**config.mk**
```make
export PLATFORM = ihp-sg13g2
export DESIGN_NAME = kronos_lsu_bus_initiator
export DESIGN_NICKNAME = d
export VERILOG_FILES = /design/src/rtl/kronos_lsu_pkg.sv /design/src/rtl/kronos_lsu_align.sv /design/src/rtl/kronos_lsu_bus_initiator.sv
export SDC_FILE = /design/constraint.sdc
export NUM_CORES = 1
export LEC_CHECK = 0
export ABC_AREA = 1
export BUFFER_PORTS_ARGS = -buffer_cell sg13g2_buf_2
export CORE_UTILIZATION = 50
export CTS_BUF_LIST = sg13g2_buf_2
export DETAILED_ROUTE_END_ITERATION = 8
export PLACE_DENSITY = 0.81
export SLEW_MARGIN = 5
export SYNTH_ARGS = -nofsm -noshare
export SYNTH_HDL_FRONTEND = slang
export SYNTH_HIERARCHICAL = 1
export SYNTH_SLANG_ARGS = --single-unit
export TNS_END_PERCENT = 5
```
**constraint.sdc**
```tcl
create_clock -name clk -period 1.1 [get_ports clk]
set_input_delay 0.165 -clock clk [delete_from_list [all_inputs] [get_ports clk]]
set_output_delay 0.165 -clock clk [all_outputs]
set_load 0.02 [all_outputs]
```
**src/rtl/kronos_lsu_pkg.sv**
```systemverilog
// Shared types for the kronos load/store bus initiator: access sizes,
// error causes and FSM states, plus the alignment rule used at accept time.
package kronos_lsu_pkg;

    typedef enum logic [1:0] {
        BYTE    = 2'd0,
        HALF    = 2'd1,
        WORD    = 2'd2,
        ILLEGAL = 2'd3
    } lsu_size_e;

    typedef enum logic [1:0] {
        CAUSE_NONE     = 2'd0,
        CAUSE_MISALIGN = 2'd1,
        CAUSE_TIMEOUT  = 2'd2,
        CAUSE_SIZE     = 2'd3
    } lsu_cause_e;

    typedef enum logic [1:0] {
        IDLE = 2'd0,
        BUS  = 2'd1,
        ERR  = 2'd2
    } lsu_state_e;

    function automatic logic is_misaligned(lsu_size_e size, logic [1:0] addr_lo);
        logic mis;
        mis = 1'b0;
        case (size)
            HALF:    mis = addr_lo[0];
            WORD:    mis = (addr_lo != 2'b00);
            default: mis = 1'b0;
        endcase
        return mis;
    endfunction

endpackage

```
**src/rtl/kronos_lsu_align.sv**
```systemverilog
// Byte-lane steering for the LSU: byte enables, store-lane replication and
// load extraction with sign/zero extension. Purely combinational.
module kronos_lsu_align
    import kronos_lsu_pkg::*;
(
    input  lsu_size_e   size_i,
    input  logic        unsigned_i,
    input  logic [1:0]  addr_lo_i,
    input  logic [31:0] wdata_i,
    input  logic [31:0] rdata_i,
    output logic [3:0]  mask_o,
    output logic [31:0] wr_data_o,
    output logic [31:0] rd_data_o
);

    logic [31:0] shifted;

    always_comb begin
        mask_o    = 4'b0000;
        wr_data_o = wdata_i;
        rd_data_o = 32'h0;
        shifted   = rdata_i >> {addr_lo_i, 3'b000};
        case (size_i)
            BYTE: begin
                mask_o    = 4'b0001 << addr_lo_i;
                wr_data_o = {4{wdata_i[7:0]}};
                rd_data_o = {{24{~unsigned_i & shifted[7]}}, shifted[7:0]};
            end
            HALF: begin
                mask_o    = 4'b0011 << {addr_lo_i[1], 1'b0};
                wr_data_o = {2{wdata_i[15:0]}};
                rd_data_o = {{16{~unsigned_i & shifted[15]}}, shifted[15:0]};
            end
            WORD: begin
                mask_o    = 4'b1111;
                wr_data_o = wdata_i;
                rd_data_o = shifted;
            end
            default: begin
                mask_o    = 4'b0000;
                wr_data_o = 32'h0;
                rd_data_o = 32'h0;
            end
        endcase
    end

endmodule

```
**src/rtl/kronos_lsu_bus_initiator.sv**
```systemverilog
// Data-bus initiator for one kronos core: turns a single execute-stage
// load/store into a req/ack transaction, with alignment checks and a watchdog.
module kronos_lsu_bus_initiator
    import kronos_lsu_pkg::*;
#(
    parameter  int unsigned TIMEOUT_CYCLES = 64,
    localparam int unsigned CNT_W = (TIMEOUT_CYCLES > 0) ? $clog2(TIMEOUT_CYCLES + 1) : 1
) (
    input  logic        clk,
    input  logic        rstz,
    // Execute side: an access transfers on a cycle where req_valid && req_ready;
    // req_ready is high only in IDLE, and exactly one resp_valid pulse answers it.
    input  logic        req_valid,
    output logic        req_ready,
    input  logic        req_wr,
    input  logic [1:0]  req_size,
    input  logic        req_unsigned,
    input  logic [31:0] req_addr,
    input  logic [31:0] req_wdata,
    output logic        resp_valid,
    output logic [31:0] resp_rdata,
    output logic        resp_err,
    output logic [1:0]  resp_cause,
    output logic        busy,
    // Shared data port
    output logic [31:0] data_addr,
    output logic [31:0] data_wr_data,
    output logic [3:0]  data_mask,
    output logic        data_wr_en,
    output logic        data_req,
    input  logic        data_ack,
    input  logic [31:0] data_rd_data
);

    lsu_state_e       state_q, state_d;
    lsu_cause_e       cause_q, cause_d;
    logic [CNT_W-1:0] wdog_q, wdog_d;
    logic             wr_q;
    lsu_size_e        size_q;
    logic             uns_q;
    logic [31:0]      addr_q;
    logic [31:0]      wdata_q;

    logic             accept;
    logic             timeout_hit;
    lsu_size_e        req_size_e;
    logic [3:0]       lane_mask;
    logic [31:0]      ld_data;

    assign req_size_e  = lsu_size_e'(req_size);
    assign req_ready   = (state_q == IDLE);
    assign busy        = (state_q != IDLE);
    assign accept      = req_valid && req_ready;
    assign timeout_hit = (TIMEOUT_CYCLES != 0) && (wdog_q == CNT_W'(TIMEOUT_CYCLES));

    kronos_lsu_align u_align (
        .size_i     (size_q),
        .unsigned_i (uns_q),
        .addr_lo_i  (addr_q[1:0]),
        .wdata_i    (wdata_q),
        .rdata_i    (data_rd_data),
        .mask_o     (lane_mask),
        .wr_data_o  (data_wr_data),
        .rd_data_o  (ld_data)
    );

    assign data_addr  = {addr_q[31:2], 2'b00};
    assign data_mask  = (state_q == BUS) ? lane_mask : 4'b0000;
    assign data_wr_en = (state_q == BUS) && wr_q;

    always_ff @(posedge clk or negedge rstz) begin
        if (!rstz) begin
            state_q <= IDLE;
            cause_q <= CAUSE_NONE;
            wdog_q  <= '0;
            wr_q    <= 1'b0;
            size_q  <= BYTE;
            uns_q   <= 1'b0;
            addr_q  <= 32'h0;
            wdata_q <= 32'h0;
        end else begin
            state_q <= state_d;
            cause_q <= cause_d;
            wdog_q  <= wdog_d;
            if (accept) begin
                wr_q    <= req_wr;
                size_q  <= req_size_e;
                uns_q   <= req_unsigned;
                addr_q  <= req_addr;
                wdata_q <= req_wdata;
            end
        end
    end

    always_comb begin
        state_d    = state_q;
        cause_d    = cause_q;
        wdog_d     = wdog_q;
        data_req   = 1'b0;
        resp_valid = 1'b0;
        resp_err   = 1'b0;
        resp_cause = CAUSE_NONE;
        resp_rdata = 32'h0;
        case (state_q)
            IDLE: begin
                wdog_d = '0;
                if (accept) begin
                    if (req_size_e == ILLEGAL) begin
                        cause_d = CAUSE_SIZE;
                        state_d = ERR;
                    end else if (is_misaligned(req_size_e, req_addr[1:0])) begin
                        cause_d = CAUSE_MISALIGN;
                        state_d = ERR;
                    end else begin
                        cause_d = CAUSE_NONE;
                        state_d = BUS;
                    end
                end
            end
            BUS: begin
                // An ack that lands in the watchdog's final cycle answers a request
                // already seen by the arbiter, so it still completes the access.
                if (data_ack) begin
                    resp_valid = 1'b1;
                    resp_rdata = wr_q ? 32'h0 : ld_data;
                    wdog_d     = '0;
                    state_d    = IDLE;
                end else if (timeout_hit) begin
                    cause_d = CAUSE_TIMEOUT;
                    wdog_d  = '0;
                    state_d = ERR;
                end else begin
                    data_req = 1'b1;
                    if (TIMEOUT_CYCLES != 0) begin
                        wdog_d = wdog_q + CNT_W'(1);
                    end
                end
            end
            ERR: begin
                resp_valid = 1'b1;
                resp_err   = 1'b1;
                resp_cause = cause_q;
                state_d    = IDLE;
            end
            default: state_d = IDLE;
        endcase
    end

endmodule

```
==> summary.txt <==
Global routing
  – Total grt overflow: 0
  – First-pass GRT wire length: 33.5 mm
  – Largest net degree at the start of global routing: 17
  – Antenna violations before repair: 0
  – Gr usage total: 0.104
  – Number of global-route vias before repair: just under 5000

STA
  – Worst Tran Pin Value: approximately 220 ps
  – RSZ-0062 raised after global routing: true
  – Final WS setup: -410 ps
  – Final setup fails: 73
  – Min Tclk post-route: 1510 ps
  – Max-fanout violation count: 1
  – Worst clock skew: 11.5 ps
  – Slew Limit Headroom: 0.914
  – Period utilisation layout: 1.37
  – Fin. Hold Viols: 0
  – Fmax: roughly 660 MHz
  – Slew Limit Fails: 0

Yosys
  – Synth top area share: 0.431
  – Synth Warn #: 4
  – Synth area leaders: dfrbpq_1, mux2_1, nand2_1
  – Synth Instances: between 500 and 600
  – FF+latch count, synth: 79
  – Post-Syn Area: 8980 um2
  – Leading area contributor after synthesis: dfrbpq_1
  – Number of distinct library cells after synthesis: 28
  – Syn_area_per_cell: 16.0 um2
  – Sequential share of the synthesized area: 0.431

Pwr
  – Static Leakage: 441 nW
  – Design Power: 15.5 mW
  – Peak VDD IR: 0.0148 V
  – Pwr dens: between 1000 and 1500 nW/um2

Final layout
  – Area Growth Syn to Fin: 41.0%
  – Total Nets Final: 1002
  – Diode count: 0
  – Final non-filler cell total: 897
  – Share of post-route cells with drive strength above 1: 0.419

Setup path
  – Worst r2r src: state_q[1]
  – Setup crit end kind: output pin
  – Top cell family by delay on the critical path: simple AND/OR/NAND/NOR gates
  – Worst EP arrival: between 1000 and 1500 ps
  – CP max-delay cell: dfrbpq_2
  – CP Cell Sequence: nor2_2 -> inv_2 -> nand3_1 -> nand3_1 -> buf_4 -> buf_8 -> nand3_1 -> nor2b_2 -> buf_8
  – Capture point of the worst reg-to-reg path: addr_q[27]
  – Top cell by count, worst path: nand3_1
  – Max Fanout on Critical Path: 8
  – CP Class: reg2out
  – Worst path bufs/invs: 4
  – Critical Path RT: around 940 ps
  – Max stage delay on crit path: 220 ps
  – Startpoint class of the critical path: flop
  – R2r setup slk: 40 ps
  – R2R depth: 5

Routing
  – Drt pass-1 iters: 5
  – Final wirelength: 26.1 mm
  – Initial DRC Count: 430
  – Drt drc: 0
  – DR vias: 5178
  – Vias/cell: 5.77
  – Post-route ant nets: 0
  – WL per Instance: around 29 um

Hold path
  – Hold Startpoint: req_wdata[16]
  – Hold path cells: 2
  – Hold endpoint: wdata_q[16]
  – Worst min path class: in2reg

Clocking
  – Worst skew pair latency: 330 ps
  – CTS sink count: 79
  – CTS buffer count: 17
  – Clock Path Buffers: 2
  – H-tree Lvls: 4
  – Clk Tree Root Cell: buf_2
  – CTS tree: done
  – Reg clk slew, reported paths: 80 ps

Floorplan
  – Chip height: roughly 170 um
  – Tap Count: 0
  – Core area: 17700 um2
  – Initial Util: 0.508
  – Rows: 35
  – Top Ports: 212
  – Die ar.: 28600 um2
  – DIE WIDTH: approximately 170 um

Job
  – # Max-Cap Violations: 0

Outcome
  – Violated checks: max-fanout violations, negative setup slack
  – Outcome: finished with violations

Place
  – Hpwl dp: 18.7 mm
  – Cell Count Post-Placement: 808
  – I/O Buffers: approximately 210
  – GP Congestion: 0.591
==> cells in the mapped netlist <==
| master | number |
|---|---|
| nand2_1 | 90 |
| tielo | 1 |
| nor3_2 | 1 |
| buf_8 | 7 |
| a22oi_1 | 10 |
| inv_8 | 1 |
| a21oi_1 | 14 |
| nand2_2 | 9 |
| inv_4 | 1 |
| or2_1 | 1 |
| buf_2 | 4 |
| buf_4 | 2 |
| nor2b_2 | 30 |
| o21ai_1 | 33 |
| xnor2_1 | 1 |
| and2_1 | 2 |
| nand3_1 | 44 |
| mux2_1 | 69 |
| nor3_1 | 4 |
| dfrbpq_1 | 79 |
| buf_1 | 36 |
| nor2b_1 | 13 |
| inv_1 | 39 |
| nor2_2 | 14 |
| buf_16 | 7 |
| nor2_1 | 30 |
| inv_2 | 9 |
| nand2b_1 | 9 |
==> cell families after synthesis <==
group | count (synthesis) | share of synthesized area
AOI/OAI and AO/OA | 57 | 0.0596
xor gates and xnor gates | 1 | 0.00162
buffers and inverters | 106 | 0.124
DFF | 79 | 0.431
muxes | 69 | 0.139
other | 1 | 0.000809
and+or+nand+nor | 247 | 0.243
==> through the flow <==
step	setup slack [ps]	cell area (um2)	util	hold slack, ps	TNS, ps
CTS	-403	11500	0.654	2.97	-19430
finish	-410	12700	0.717	37.0	-19090
detailed placement	-108	11000	0.621	278	-2270
floorplan	24.4	8980	-	262	0
global route	-525	12700	0.717	-4.96	-27010
global placement	-55.3	11000	0.621	276	-736
==> power breakdown <==
part	switching [mW]	internal (mW)
clock	0.642	0.304
sequential	0.665	5.66
combinational	4.10	4.13
==> flip-flops by register name (all words and copies together) (netlist names) <==
signal,cells
wdata_q,32
addr_q,32
cause_q,2
uns_q,1
state_q,2
size_q,2
wr_q,1
wdog_q,7
==> layout make-up <==
type                            count  area, um2
Clock inverter                      1       5.44
Multi-Input combinational cell    374       4080
Timing Repair Buffer              374       4200
Clock buffer                       17        154
Tie cell                            2       14.5
Sequential cell                    79       3880
Inverter                           50        321
Fill cell                         756       5000
==> worst max path at each step <==
stage                     startpoint              to  slack (ps)  cells after the start
after floorplan            addr_q[0]  resp_rdata[29]          20                      9
after global placement     size_q[1]  resp_rdata[16]         -60                      9
after detailed placement   addr_q[0]  resp_rdata[21]        -110                      9
after CTS                  addr_q[0]  resp_rdata[21]        -400                      9
after global routing       addr_q[0]  resp_rdata[18]        -530                     10
final                      addr_q[0]  resp_rdata[21]        -410                      9
==> routing by layer <==
layer	share of wire	GRT usage	wire length, um
Metal2	0.50	0.244	13000
Metal3	0.43	0.169	11300
Metal4	0.066	0.0138	1720
Metal5	0.0011	0	29
==> cell usage in the layout (no fill, tap or decap), types with 9 or more instances in the layout <==
cell type	instances
dfrbpq_1	71
nor2_2	19
dlygate4sd3_1	61
nor2b_2	35
buf_1	55
inv_1	36
buf_4	18
mux2_1	69
o21ai_1	33
a22oi_1	10
nand2_2	21
nand3_1	44
nand2b_1	9
nor2_1	25
inv_2	11
a21oi_1	13
buf_8	25
nand2_1	78
buf_2	232
==> what timing repair did <==
action / 4_1_cts / 5_1_grt
pin swaps: 9 / 4
gates resized for setup: 70 / 19
hold buffers: 0 / 61
setup endpoints to repair: 81 / 108
setup buffers: 10 / 0
endpoints found under the hold margin: 0 / 61
No activity file was read; power rests on OpenSTA's default activity.
